[src/rtl/bg_index_fetch_pkg.sv]
// Shared constants, types and the image-content function for the background index fetch.
package bg_pkg;

  localparam int SCR_W       = 640;
  localparam int SCR_H       = 480;
  localparam int IMG_W       = 320;
  localparam int IMG_H       = 240;
  localparam int SCALE_SH    = 1;
  localparam int IDX_W       = 5;
  localparam int ADDR_W      = 17;
  localparam int BG_PIPE_LAT = 3;

  typedef logic [IDX_W-1:0]  bg_idx_t;
  typedef logic [ADDR_W-1:0] bg_addr_t;
  typedef logic [9:0]        bg_coord_t;
  typedef logic [8:0]        bg_scroll_t;

  typedef struct packed {
    logic de;
    logic hs;
    logic vs;
  } bg_timing_t;

  // Blanking state of the timing bits: sync lines are active-low, so idle is high.
  localparam bg_timing_t BG_TIMING_IDLE = '{de: 1'b0, hs: 1'b1, vs: 1'b1};

  // Image content: every texel index is a fold of its address bits, so any
  // texel is reproducible from its address without an external image file.
  function automatic bg_idx_t bg_rom_word(input bg_addr_t a);
    return a[4:0] ^ a[9:5] ^ a[14:10] ^ {3'b000, a[16:15]} ^ 5'd7;
  endfunction

  function automatic bg_scroll_t bg_wrap_scroll(input bg_scroll_t s);
    bg_scroll_t r;
    if (s >= 9'(IMG_W)) begin
      r = s - 9'(IMG_W);
    end else begin
      r = s;
    end
    return r;
  endfunction

endpackage

[src/rtl/bg_index_fetch_if.sv]
// Pixel stream bundle between the VGA controller side (master) and the index fetch (slave).
interface bg_index_fetch_if;
  import bg_pkg::*;

  bg_coord_t  draw_x;
  bg_coord_t  draw_y;
  logic       de_in;
  logic       hs_in;
  logic       vs_in;
  bg_scroll_t scroll_x;
  bg_idx_t    index;
  logic       de_out;
  logic       hs_out;
  logic       vs_out;

  modport master (
    output draw_x, draw_y, de_in, hs_in, vs_in, scroll_x,
    input  index, de_out, hs_out, vs_out
  );

  modport slave (
    input  draw_x, draw_y, de_in, hs_in, vs_in, scroll_x,
    output index, de_out, hs_out, vs_out
  );

endinterface

[src/rtl/bg_index_fetch_rom.sv]
// Synchronous single-port image ROM; output register reads 0 when the enable is low.
module bg_rom
  import bg_pkg::*;
(
  input  logic     clk,
  input  logic     reset_n,
  input  logic     en,
  input  bg_addr_t addr,
  output bg_idx_t  q
);

  bg_idx_t q_d;
  bg_idx_t q_q;

  // Next read word; gated so blanking and out-of-range pixels read black.
  always_comb begin
    q_d = {IDX_W{1'b0}};
    if (en) begin
      q_d = bg_rom_word(addr);
    end else begin
      q_d = {IDX_W{1'b0}};
    end
  end

  // Read register.
  always_ff @(posedge clk or negedge reset_n) begin
    if (!reset_n) begin
      q_q <= {IDX_W{1'b0}};
    end else begin
      q_q <= q_d;
    end
  end

  assign q = q_q;

endmodule

[src/rtl/bg_index_fetch.sv]
// Maps VGA pixel coordinates to 2x-upscaled image texels and fetches the palette index, 3-cycle latency.
// Optional horizontal scroll with wrap is enabled by defining BG_SCROLL_EN.
module bg_index_fetch
  import bg_pkg::*;
(
  input  logic            clk,
  input  logic            reset_n,
  bg_index_fetch_if.slave bus
);

  bg_coord_t  x0_d, x0_q;
  bg_coord_t  y0_d, y0_q;
  bg_timing_t t0_d, t0_q;
  bg_timing_t t1_d, t1_q;
  bg_timing_t t2_d, t2_q;
  bg_addr_t   addr_d, addr_q;
  logic       valid1_d, valid1_q;
  logic [9:0] x_half_s;
  logic [9:0] tx_s;
  logic [9:0] ty_s;
  logic       in_range_s;
  bg_idx_t    rom_q_s;

  // Stage 0 capture of the incoming pixel.
  always_comb begin
    x0_d = bus.draw_x;
    y0_d = bus.draw_y;
    t0_d = '{de: bus.de_in, hs: bus.hs_in, vs: bus.vs_in};
  end

  assign x_half_s = x0_q >> SCALE_SH;

`ifdef BG_SCROLL_EN
  bg_scroll_t scroll_d, scroll_q;
  logic [9:0] tx_sum_s;

  // Scroll only changes on a falling registered vsync so a frame never tears.
  always_comb begin
    scroll_d = scroll_q;
    if (t1_q.vs && !t0_q.vs) begin
      scroll_d = bg_wrap_scroll(bus.scroll_x);
    end else begin
      scroll_d = scroll_q;
    end
  end

  // Scroll register.
  always_ff @(posedge clk or negedge reset_n) begin
    if (!reset_n) begin
      scroll_q <= 9'd0;
    end else begin
      scroll_q <= scroll_d;
    end
  end

  // Scrolled texel column, wrapped once since both terms are below the image width.
  always_comb begin
    tx_sum_s = x_half_s + {1'b0, scroll_q};
    if (tx_sum_s >= 10'(IMG_W)) begin
      tx_s = tx_sum_s - 10'(IMG_W);
    end else begin
      tx_s = tx_sum_s;
    end
  end
`else
  // Unscrolled texel column.
  always_comb begin
    tx_s = x_half_s;
  end
`endif

  // Stage 1 address: shift-add for the 320-wide image, constant multiply otherwise.
  always_comb begin
    ty_s       = y0_q >> SCALE_SH;
    in_range_s = (x0_q < 10'(SCR_W)) && (y0_q < 10'(SCR_H));
    addr_d     = {ADDR_W{1'b0}};
    if (in_range_s) begin
      if (IMG_W == 320) begin
        addr_d = (bg_addr_t'(ty_s) << 8) + (bg_addr_t'(ty_s) << 6) + bg_addr_t'(tx_s);
      end else begin
        addr_d = bg_addr_t'(ty_s) * ADDR_W'(IMG_W) + bg_addr_t'(tx_s);
      end
    end else begin
      addr_d = {ADDR_W{1'b0}};
    end
    valid1_d = t0_q.de & in_range_s;
    t1_d     = t0_q;
    t2_d     = t1_q;
  end

  // Pipeline registers for coordinates, address and timing bits.
  always_ff @(posedge clk or negedge reset_n) begin
    if (!reset_n) begin
      x0_q     <= 10'd0;
      y0_q     <= 10'd0;
      t0_q     <= BG_TIMING_IDLE;
      t1_q     <= BG_TIMING_IDLE;
      t2_q     <= BG_TIMING_IDLE;
      addr_q   <= {ADDR_W{1'b0}};
      valid1_q <= 1'b0;
    end else begin
      x0_q     <= x0_d;
      y0_q     <= y0_d;
      t0_q     <= t0_d;
      t1_q     <= t1_d;
      t2_q     <= t2_d;
      addr_q   <= addr_d;
      valid1_q <= valid1_d;
    end
  end

  bg_rom u_rom (
    .clk     (clk),
    .reset_n (reset_n),
    .en      (valid1_q),
    .addr    (addr_q),
    .q       (rom_q_s)
  );

  assign bus.index  = rom_q_s;
  assign bus.de_out = t2_q.de;
  assign bus.hs_out = t2_q.hs;
  assign bus.vs_out = t2_q.vs;

endmodule

[src/flat_wrapper.sv]
// flat-port wrapper written by rule: the top's interface ports become plain ports
module bg_index_fetch_flat import bg_pkg::*;
  (clk, reset_n, bus_draw_x, bus_draw_y, bus_de_in, bus_hs_in, bus_vs_in, bus_scroll_x, bus_index, bus_de_out, bus_hs_out, bus_vs_out);
  bg_index_fetch_if bus_i ();
  input  logic clk;
  input  logic reset_n;
  input wire logic [$bits(bus_i.draw_x)-1:0] bus_draw_x;
  input wire logic [$bits(bus_i.draw_y)-1:0] bus_draw_y;
  input wire logic [$bits(bus_i.de_in)-1:0] bus_de_in;
  input wire logic [$bits(bus_i.hs_in)-1:0] bus_hs_in;
  input wire logic [$bits(bus_i.vs_in)-1:0] bus_vs_in;
  input wire logic [$bits(bus_i.scroll_x)-1:0] bus_scroll_x;
  output wire logic [$bits(bus_i.index)-1:0] bus_index;
  output wire logic [$bits(bus_i.de_out)-1:0] bus_de_out;
  output wire logic [$bits(bus_i.hs_out)-1:0] bus_hs_out;
  output wire logic [$bits(bus_i.vs_out)-1:0] bus_vs_out;
  assign bus_i.draw_x = bus_draw_x;
  assign bus_i.draw_y = bus_draw_y;
  assign bus_i.de_in = bus_de_in;
  assign bus_i.hs_in = bus_hs_in;
  assign bus_i.vs_in = bus_vs_in;
  assign bus_i.scroll_x = bus_scroll_x;
  assign bus_index = bus_i.index;
  assign bus_de_out = bus_i.de_out;
  assign bus_hs_out = bus_i.hs_out;
  assign bus_vs_out = bus_i.vs_out;
  bg_index_fetch u_core (.clk(clk), .reset_n(reset_n), .bus(bus_i));
endmodule
[config.mk]
export PLATFORM = asap7
export DESIGN_NAME = bg_index_fetch_flat
export DESIGN_NICKNAME = d
export VERILOG_FILES = /design/src/rtl/bg_index_fetch_pkg.sv /design/src/rtl/bg_index_fetch_if.sv /design/src/rtl/bg_index_fetch_rom.sv /design/src/rtl/bg_index_fetch.sv /design/src/flat_wrapper.sv
export SDC_FILE = /design/constraint.sdc
export NUM_CORES = 1
export LEC_CHECK = 0
export BUFFER_PORTS_ARGS = -buffer_cell BUFx2_ASAP7_75t_R
export CAP_MARGIN = 30
export CORE_MARGIN = 1
export CORE_UTILIZATION = 36
export CORNER = TC
export CTS_CLUSTER_SIZE = 10
export DETAILED_ROUTE_END_ITERATION = 7
export PLACE_DENSITY_LB_ADDON = 0.05
export SYNTH_ARGS = -nofsm -noshare
export SYNTH_HDL_FRONTEND = slang
export SYNTH_HIERARCHICAL = 1
export SYNTH_MINIMUM_KEEP_SIZE = 0
export SYNTH_SLANG_ARGS = --single-unit
[constraint.sdc]
# times in ps, capacitances in fF
create_clock -name clk -period 1090 [get_ports clk]
set_input_delay 218 -clock clk [delete_from_list [all_inputs] [get_ports clk]]
set_output_delay 218 -clock clk [all_outputs]
set_load 3 [all_outputs]
[asap7_excerpts/config.mk]
# Some lines of asap7/config.mk
# The design's config.mk overrides what is set with ?=.
export DONT_USE_CELLS          = *x1p*_ASAP7* *xp*_ASAP7*
export DONT_USE_CELLS          += SDF* ICG*
export MIN_ROUTING_LAYER       ?= M2
export MIN_CLK_ROUTING_LAYER   ?= M4
export MAX_ROUTING_LAYER       ?= M7
[asap7_excerpts/tech.lef]
# Some lines of asap7/lef/asap7_tech_1x_201209.lef
LAYER M1
  TYPE ROUTING ;
  DIRECTION VERTICAL ;
  PITCH 0.036 ;
  WIDTH 0.018 ;
END M1
LAYER M2
  TYPE ROUTING ;
  DIRECTION HORIZONTAL ;
  WIDTH 0.018 ;
  PITCH 0.045 0.036 ;
END M2
LAYER M3
  TYPE ROUTING ;
  DIRECTION VERTICAL ;
  PITCH 0.036 ;
  WIDTH 0.018 ;
END M3
LAYER M4
  TYPE ROUTING ;
  DIRECTION HORIZONTAL ;
  PITCH 0.048 ;
  WIDTH 0.024 ;
END M4
LAYER M5
  TYPE ROUTING ;
  DIRECTION VERTICAL ;
  PITCH 0.048 ;
  WIDTH 0.024 ;
END M5
LAYER M6
  TYPE ROUTING ;
  DIRECTION HORIZONTAL ;
  PITCH 0.064 ;
  WIDTH 0.032 ;
END M6
LAYER M7
  TYPE ROUTING ;
  DIRECTION VERTICAL ;
  PITCH 0.064 ;
  WIDTH 0.032 ;
  TYPE ROUTING ;
  DIRECTION VERTICAL ;
END M7
# Some lines of asap7/lef/asap7sc7p5t_28_R_1x_220121a.lef
SITE asap7sc7p5t
  CLASS CORE ;
  SIZE 0.054 BY 0.270 ;
END asap7sc7p5t
[asap7_excerpts/setRC.tcl]
# Some lines of asap7/setRC.tcl
# kohm/um and fF/um, for estimates until the routed wires are extracted.
set_layer_rc -layer M2 -resistance 4.62311E-02 -capacitance 1.84542E-01
set_layer_rc -layer M3 -resistance 3.63251E-02 -capacitance 1.53955E-01
set_layer_rc -layer M4 -resistance 2.03083E-02 -capacitance 1.89434E-01
set_layer_rc -layer M5 -resistance 1.93005E-02 -capacitance 1.71593E-01
set_layer_rc -layer M6 -resistance 1.18619E-02 -capacitance 1.76146E-01
set_layer_rc -layer M7 -resistance 1.25311E-02 -capacitance 1.47030E-01
set_wire_rc -signal -resistance 3.23151E-02 -capacitance 1.73323E-01
set_wire_rc -clock -resistance 5.13971E-02 -capacitance 1.44549E-01
[asap7_excerpts/cells.lib]
/* Parts of the Liberty data used for synthesis and timing (excerpt, values as in the source). It
   holds, for a selection of cell families, the type with the most instances after synthesis. It
   also covers part of the worst setup path after synthesis. Some of that path's arcs have their
   delay table, in full. Of an arc's conditions, only those that set its delay on the path are kept.
   All files have the units and conditions of the first. Everything else is left out. */
/* asap7/lib/NLDM/asap7sc7p5t_INVBUF_RVT_TT_nldm_220122.lib.gz */
library (asap7sc7p5t_INVBUF_RVT_TT_nldm_211120) {
  delay_model : table_lookup;
  capacitive_load_unit (1,ff);
  leakage_power_unit : "1pW";
  time_unit : "1ps";
  voltage_unit : "1V";
  input_threshold_pct_fall : 50;
  input_threshold_pct_rise : 50;
  nom_temperature : 25;
  nom_voltage : 0.7;
  output_threshold_pct_fall : 50;
  output_threshold_pct_rise : 50;
  slew_lower_threshold_pct_fall : 10;
  slew_lower_threshold_pct_rise : 10;
  slew_upper_threshold_pct_fall : 90;
  slew_upper_threshold_pct_rise : 90;
  operating_conditions (PVT_0P7V_25C) {
    process : 1;
    temperature : 25;
    voltage : 0.7;
  }
  cell (INVx1_ASAP7_75t_R) {
    area : 0.04374;
    leakage_power () {
      value : 51.1588;
    }
    pin (Y) {
      direction : output;
      function : "!A";
    }
    pin (A) {
      direction : input;
      capacitance : 0.619928;
    }
  }
}
/* asap7/lib/NLDM/asap7sc7p5t_SEQ_RVT_TT_nldm_220123.lib */
library (asap7sc7p5t_SEQ_RVT_TT_nldm_220123) {
  cell (DFFASRHQNx1_ASAP7_75t_R) {
    area : 0.37908;
    leakage_power () {
      value : 288.555;
    }
    pin (QN) {
      direction : output;
      function : "IQN";
    }
    pin (CLK) {
      direction : input;
      capacitance : 0.462899;
    }
    pin (D) {
      direction : input;
      capacitance : 0.561679;
    }
    pin (RESETN) {
      direction : input;
      capacitance : 0.73979;
    }
    pin (SETN) {
      direction : input;
      capacitance : 1.07945;
    }
    ff (IQN,IQNN) {
      clear : "!SETN";
      clocked_on : "CLK";
      next_state : "!D";
      preset : "!RESETN";
    }
  }
}
/* asap7/lib/NLDM/asap7sc7p5t_SIMPLE_RVT_TT_nldm_211120.lib.gz */
library (asap7sc7p5t_SIMPLE_RVT_TT_nldm_211120) {
  lu_table_template (delay_template_7x7_x1) {
    variable_1 : input_net_transition;
    variable_2 : total_output_net_capacitance;
  }
  cell (AND2x2_ASAP7_75t_R) {
    area : 0.08748;
    leakage_power () {
      value : 149.786;
    }
    pin (Y) {
      direction : output;
      function : "(A * B)";
    }
    pin (A) {
      direction : input;
      capacitance : 0.483326;
    }
    pin (B) {
      direction : input;
      capacitance : 0.526322;
    }
  }
  cell (NOR2x1_ASAP7_75t_R) {
    area : 0.08748;
    leakage_power () {
      value : 82.0628;
    }
    pin (Y) {
      direction : output;
      function : "(!A * !B)";
      timing () {
        related_pin : "B";
        timing_sense : negative_unate;
        timing_type : combinational;
        cell_rise (delay_template_7x7_x1) {
          index_1 ("5, 10, 20, 40, 80, 160, 320");
          index_2 ("0.72, 1.44, 2.88, 5.76, 11.52, 23.04, 46.08");
          values ( \
            "8.21993, 11.1629, 16.8677, 28.0452, 50.4656, 95.2178, 184.709", \
            "9.71345, 12.7294, 18.3724, 29.6078, 52.0548, 96.8005, 186.4", \
            "12.2779, 15.8252, 21.623, 32.8967, 55.2697, 99.886, 189.438", \
            "15.6756, 20.4139, 27.8606, 39.4473, 61.8779, 106.531, 195.971", \
            "19.9003, 26.358, 36.3008, 51.8688, 75.5422, 120.47, 208.914", \
            "25.2662, 33.8815, 47.4124, 68.0857, 99.8104, 147.629, 237.408", \
            "31.9081, 43.0836, 61.2083, 89.1961, 132.093, 195.567, 292.277" \
          );
        }
      }
    }
    pin (A) {
      direction : input;
      capacitance : 1.00136;
    }
    pin (B) {
      direction : input;
      capacitance : 1.01718;
    }
  }
  cell (XNOR2x1_ASAP7_75t_R) {
    area : 0.17496;
    leakage_power () {
      value : 232.348;
    }
    pin (Y) {
      direction : output;
      function : "(A * B) + (!A * !B)";
      timing () {
        related_pin : "B";
        timing_sense : positive_unate;
        timing_type : combinational;
        when : "A";
        cell_fall (delay_template_7x7_x1) {
          index_1 ("5, 10, 20, 40, 80, 160, 320");
          index_2 ("0.72, 1.44, 2.88, 5.76, 11.52, 23.04, 46.08");
          values ( \
            "17.3507, 19.8004, 24.2503, 32.6754, 49.1452, 81.8777, 147.213", \
            "19.1761, 21.5968, 26.0556, 34.4887, 50.9703, 83.7253, 149.04", \
            "22.696, 25.1206, 29.5674, 38.0097, 54.4997, 87.2699, 152.594", \
            "28.4958, 30.9651, 35.5032, 43.9435, 60.4816, 93.2513, 158.608", \
            "36.5114, 39.0664, 43.6352, 52.0927, 68.6626, 101.473, 166.807", \
            "47.3347, 50.1134, 54.8961, 63.4127, 79.9219, 112.735, 178.112", \
            "62.1633, 65.3265, 70.4781, 79.2042, 95.6688, 128.389, 193.74" \
          );
        }
      }
    }
    pin (A) {
      direction : input;
      capacitance : 1.51956;
    }
    pin (B) {
      direction : input;
      capacitance : 1.51635;
    }
  }
}
# Word level (Yosys, flattened, before mapping)
# Cells that the tools add are included.
[word_totals]
reg_bits = 52
inputBits = 34
output_inout_bits = 8
elab_cells = 26
[classes]
n_addsub = 2
order_cmp = 2
mux = 2
n_bitwise = 5
n_reduce_logical = 1
[op_table]
columns = ["operator", "n"]
rows = [
  ["17-bit by 15-bit adder with 17-bit output", 1],
  ["17-bit by 9-bit adder with 17-bit output", 1],
  ["17-bit 2-to-1 mux", 1],
  ["10-bit < comparator (second input constant)", 1],
  ["10-bit by 9-bit < comparator with 1-bit output (second input constant)", 1],
  ["5-bit bitwise XOR", 2],
  ["5-bit 2-to-1 mux", 1],
  ["5-bit by 2-bit bitwise XOR with 5-bit output", 1],
  ["3-bit NOT", 1],
  ["1-bit bitwise AND", 1],
  ["1-bit logical AND", 1],
]

# Logic depth before layout (Yosys ltp)
[logic_depth]
ltp_word = 5
depth_mapped = 10
ltp_nobuf = 9

# Modules after synthesis
# The synthesis kept the hierarchy.
[modules_own_cells]
columns = ["module", "instances", "cells_each", "area_per_inst_um2", "seq_area_each_um2"]
rows = [
  ["bg_index_fetch", 1, 184, 30.487, 17.059],
  ["bg_rom", 1, 28, 4.753, 1.895],
]

# Least setup slack after synthesis
# Ideal clock, no wire load.
[synth_timing]
path_kind = "flip-flop to flip-flop"
startpoint = "reg u_core.y0_q[1]"
endpoint = "reg u_core.addr_q[14]"
setup_ps = 24.8
arrival_ps = 389.0
required_time_ps = 1065.2
path_slack_ps = 676.2
stages_incl_launch_ff = 10
path_buffers = 0
period_less_slack_ps = 413.8
path_cell_list = "DFFASRHQNx1 > FAx1 > OA21x2 > FAx1 > INVx1 > AO22x1 > AO222x2 > AO21x1 > XNOR2x1 > NOR2x1"
[synth_via]
elab_chain_cells = 3
elab_cells_between_ends = 5
cone_classes = "add/sub: 2; order compare: 1; mux: 1; reduce/logical: 1"
[synth_lines]
columns = ["element", "line_no", "text"]
rows = [
  ["from (decl)", "bg_index_fetch.sv:12", "bg_coord_t y0_d, y0_q;"],
  ["from (signal assigned)", "bg_index_fetch.sv:103", "y0_q <= y0_d;"],
  ["17-bit by 15-bit adder with 17-bit output or 10-bit by 9-bit < comparator with 1-bit output (tied branches)", "bg_index_fetch.sv:79, bg_index_fetch.sv:75", ""],
  ["17-bit by 9-bit adder with 17-bit output or 1-bit logical AND (tied branches)", "bg_index_fetch.sv:79, bg_index_fetch.sv:75", ""],
  ["17-bit 2-to-1 mux (*)", "bg_index_fetch.sv:77", "if (in_range_s) begin"],
  ["net u_core.addr_d[14]", "bg_index_fetch.sv:16", "bg_addr_t addr_d, addr_q;"],
  ["to (signal assigned)", "bg_index_fetch.sv:99", "addr_q <= {ADDR_W{1'b0}};"],
  ["to (signal assigned)", "bg_index_fetch.sv:107", "addr_q <= addr_d;"],
  ["to (decl)", "bg_index_fetch.sv:16", ""],
]
# The timed path passes the listed nets; every way through them passes the cells marked *.

# Final worst setup path
# Ends and elaborated chain as after synthesis.

# Cells and area after synthesis, for the excerpt's cell types
[synth_cells_by_type]
columns = ["lib_cell", "n", "total_area_um2"]
rows = [
  ["DFFASRHQNx1", 50, 18.954],
  ["INVx1", 41, 1.793],
  ["NOR2x1", 18, 1.575],
  ["AND2x2", 11, 0.962],
  ["XNOR2x1", 9, 1.575],
  ["other types (29)", 83, 10.381],
  ["all cells", 212, 35.240],
]

# Worst setup path after synthesis, arc by arc
# Ideal clock, no wire load.
[synth_path_start]
path_kind = "flip-flop to flip-flop"
launch_clk_at_ps = 0.0
[synth_path_arcs]
columns = ["lib_cell", "pins", "edges", "input_transition_ps", "fanout", "output_load_fF", "cell_delay_ps", "t_out_ps"]
rows = [
  ["DFFASRHQNx1", "CLK -> QN", "rise -> fall", 0.0, 6, 6.06, 80.0, 80.0],
  ["FAx1", "B -> CON", "fall -> rise", 58.3, 3, 2.96, 55.5, 135.5],
  ["FAx1", "CON -> SN", "rise -> fall", 76.6, 3, 2.16, 35.0, 170.6],
  ["OA21x2", "B -> Y", "fall -> fall", 58.6, 3, 2.73, 35.2, 205.7],
  ["FAx1", "A -> CON", "fall -> rise", 16.2, 3, 2.55, 37.3, 243.1],
  ["INVx1", "A -> Y", "rise -> fall", 69.9, 1, 0.37, 13.5, 256.6],
  ["AO22x1", "A1 -> Y", "fall -> fall", 16.2, 1, 0.50, 27.2, 283.8],
  ["AO222x2", "B2 -> Y", "fall -> fall", 9.9, 2, 1.38, 43.4, 327.2],
  ["AO21x1", "A1 -> Y", "fall -> fall", 15.6, 2, 2.09, 28.4, 355.6],
  ["XNOR2x1", "B -> Y", "fall -> fall", 18.6, 1, 1.01, 23.2, 378.8],
  ["NOR2x1", "B -> Y", "fall -> rise", 14.4, 1, 0.56, 10.1, 389.0],
]
[synth_capture]
arrival_ps = 389.0
required_time_ps = 1065.2
path_slack_ps = 676.2

==> flow_metrics.env <==
export IMPL_outcome="complete, no violations"
export IMPL_vias=1850
export IMPL_min_from="u_core/t1_q[2]"
export IMPL_areaGrowthSynthToFinish_pct=17.9
export IMPL_end_kind="register"
export IMPL_hpwl_um=359
export IMPL_gp_congestion=0.495
export IMPL_drive_gt1_share_pct=28.2
export IMPL_cp_cell_sequence="FAx1 > OA21x2 > FAx1 > INVx1 > AO22x1 > AO222x2 > AO21x1 > XNOR2x1 > NOR2x1"
export IMPL_drt_iter0_markers=40
export IMPL_synth_cell_area_um2=35.2
export IMPL_dp_cells=355
export IMPL_wire_per_inst_um=1.31
export IMPL_final_setup_worst_slack_ps=642
export IMPL_ys_types=34
export IMPL_core_um2=95.5
export IMPL_cts_tree="built"
export IMPL_htreeDepth=2
export IMPL_ctsHoldBuffers=0
export IMPL_fin_skew_ps=6.64
export IMPL_numPortBuffers=30
export IMPL_hold_ws_ps=44.0
export IMPL_crit_fanout=6
export IMPL_overflow=0
export IMPL_cp_required_ps=1127
export IMPL_utilization_pct=43.5
export IMPL_crit_start="u_core/y0_q[1]"
export IMPL_dieHeight_um=11.9
export IMPL_slowest_delay_ps=98
export IMPL_rows=36
export IMPL_path_clk_slew_ps=45
export IMPL_synth_seq_cells=50
export IMPL_cts_sinks=50
export IMPL_regArea_um2=19.0
export IMPL_multi_input_area_um2=13.5
export IMPL_report_final_slew_viol_count=0
export IMPL_die_area_um2=141
export IMPL_num_antenna_cells=0
export IMPL_cap_viol_max_count=0
export IMPL_cts_buffers=5
export IMPL_clkLatencyLatePin_ps=57
export IMPL_ant_nets=0
export IMPL_synth_warnings=34
export IMPL_start_kind="register"
export IMPL_fin_nets=327
export IMPL_syn_inst=212
export IMPL_start_util_pct=36.9
export IMPL_drcViolationCount=0
export IMPL_synth_ff_type="DFFASRHQNx1"
export IMPL_r2r_end="u_core/addr_q[14]"
export IMPL_fmax_mhz=2230
export IMPL_cts_root_buffer="BUFx2"
export IMPL_seq_area_frac_synth_pct=53.8
export IMPL_syn_area_per_cell_um2=0.166
export IMPL_final_cells=363
export IMPL_regToRegSetupSlack_ps=642
export IMPL_timing_critical_path_to="u_core/addr_q[14]"
export IMPL_r2r_cells=9
export IMPL_pre_cts_ws_ps=645
export IMPL_hold_violations=0
export IMPL_cp_common_cell="FAx1"
export IMPL_timing_final_crit_share_pct=41.1
export IMPL_setup_viol=0
export IMPL_die_w_um=11.9
export IMPL_post_cts_setup_buffers=0
export IMPL_crit_slowest_cell="FAx1"
export IMPL_io_pins=42
export IMPL_grt_max_degree=51
export IMPL_r2r_start="u_core/y0_q[1]"
export IMPL_design_area_um2=41.5
export IMPL_cts_resized_gates=0
export IMPL_fin_crit_ps=448
export IMPL_wirelength_um=476
export IMPL_fillers=514
export IMPL_tightest_slew_ps=228
export IMPL_hold_class="register to register"
export IMPL_via_per_inst=5.10
export IMPL_rsz0062_at_grt="no"
export IMPL_first_pass_iters=2
export IMPL_power_density_nw_per_um2=2340
export IMPL_clock_path_buffers=2
export IMPL_power_total_uw=97.0
export IMPL_leakagePower_nw=23.2
export IMPL_whs_path_depth=1
export IMPL_relSlewSlack_pct=28.7
export IMPL_fin_setup_tns_ps=0
export IMPL_async_flop_share_pct=100
export IMPL_ir_drop_v=0.000689
export IMPL_grt_usage_pct=4.60
export IMPL_critical_path_class="register to register"
export IMPL_grt_pass1_vias=1851
export IMPL_arrival_ps=485
export IMPL_place_area_um2=40.8
export IMPL_grt_pass1_wl_um=823
==> cell usage in the layout, fill, tap and decap left out, drive strengths merged <==
master / netlist / routed
AND2: 13 / 13
AND3: 6 / 6
AND4: 3 / 3
AND5: 1 / 1
AO21: 6 / 6
AO22: 3 / 3
AO222: 1 / 1
AO31: 1 / 1
AO32: 1 / 1
AOI211: 3 / 3
BUF: 7 / 37
DFFASRHQN: 50 / 50
FA: 3 / 3
INV: 42 / 43
NAND2: 6 / 6
NOR2: 19 / 19
OA21: 2 / 2
OA211: 5 / 5
OAI21: 5 / 5
OAI22: 1 / 1
OR2: 1 / 1
OR3: 4 / 4
TIEHI: 2 / 50
XNOR2: 16 / 16
XOR2: 11 / 11
==> worst min path at each step <==
stage,slack [ps],endpoint
5_1_grt,45,u_core/bus.de_out
3_5_place_dp,47,u_core/bus.vs_out
3_3_place_gp,47,u_core/bus.vs_out
6_report,44,u_core/bus.de_out
2_1_floorplan,47,u_core/bus.de_out
4_1_cts,45,u_core/bus.vs_out
==> power breakdown <==
| group | total, mW | leakage, nW | switching, mW | internal, mW |
|---|---|---|---|---|
| registers | 0.0454 | 8.35 | 0.00273 | 0.0427 |
| logic | 0.0244 | 14.0 | 0.0122 | 0.0121 |
| clock network | 0.0272 | 0.844 | 0.0172 | 0.0101 |
==> state kept, by name, summed over array words and instances, names as in the netlist <==
signal,flops
u_core/t0_q,3
u_core/u_rom/q,5
u_core/bus.de_out,1
u_core/bus.hs_out,1
u_core/x0_q,9
u_core/addr_q,17
u_core/valid1_q,1
u_core/t1_q,3
u_core/y0_q,9
u_core/bus.vs_out,1
==> routing by layer <==
metal / routed length, um / up-vias / global-route usage, % / share of wire, %
M1: - / 736 / - / -
M5: 15 / 0 / 1.50 / 3.2
M4: 33 / 15 / 2.02 / 6.9
M6: 0 / 0 / 0 / 0
M3: 245 / 58 / 9.58 / 51
M7: 0 / - / 0 / 0
M2: 181 / 1041 / 9.46 / 38
==> synthesized netlist by cell type, types with 2 or more instances <==
| master | number | area (um^2) |
|---|---|---|
| DFFASRHQNx1 | 50 | 19.0 |
| AO21x1 | 6 | 0.525 |
| BUFx4f | 2 | 0.233 |
| BUFx6f | 3 | 0.437 |
| AOI211x1 | 3 | 0.525 |
| AND2x2 | 11 | 0.962 |
| TIEHIx1 | 2 | 0.0875 |
| XOR2x2 | 9 | 1.44 |
| XOR2x1 | 2 | 0.350 |
| NAND2x1 | 6 | 0.525 |
| AND3x1 | 4 | 0.350 |
| OA211x2 | 5 | 0.583 |
| AND2x4 | 2 | 0.292 |
| INVx1 | 41 | 1.79 |
| NOR2x1 | 18 | 1.57 |
| OA21x2 | 2 | 0.204 |
| OAI21x1 | 5 | 0.583 |
| AND4x1 | 3 | 0.306 |
| AO22x1 | 3 | 0.394 |
| FAx1 | 3 | 0.612 |
| AND3x2 | 2 | 0.204 |
| OR3x1 | 4 | 0.350 |
| XNOR2x1 | 9 | 1.57 |
| XNOR2x2 | 7 | 1.12 |
==> critical path, delay by kind of cell (launching register included) <==
family                     cells  cell delay, ps
buffers and inverters          1              14
adders and majority gates      2             138
DFF                            1              96
and+or+nand+nor                1              11
xor gates and xnor gates       1              24
AOI/OAI and AO/OA              4             143
==> cell families (layout without fill, tap and decap cells) <==
group | after synthesis | after routing | share of synthesized area (%)
AO/OA/AOI/OAI | 28 | 28 | 9.93
flip-flops | 50 | 50 | 53.8
XOR/XNOR | 27 | 27 | 12.7
other | 2 | 50 | 0.248
AND/OR/NAND/NOR | 53 | 53 | 13.9
adder cells (fa/ha/maj) | 3 | 3 | 1.74
buffers and inverters | 49 | 80 | 7.61
==> layout make-up <==
class,instances,share of cell area (%)
Clock buffer,7,1.54
Clock inverter,1,0.246
Inverter,42,4.46
Multi-Input combinational cell,111,32.5
Sequential cell,50,45.6
Tap cell,72,5.05
Tie cell,50,5.27
Timing Repair Buffer,30,5.27
No activity file was read; power rests on OpenSTA's default activity.
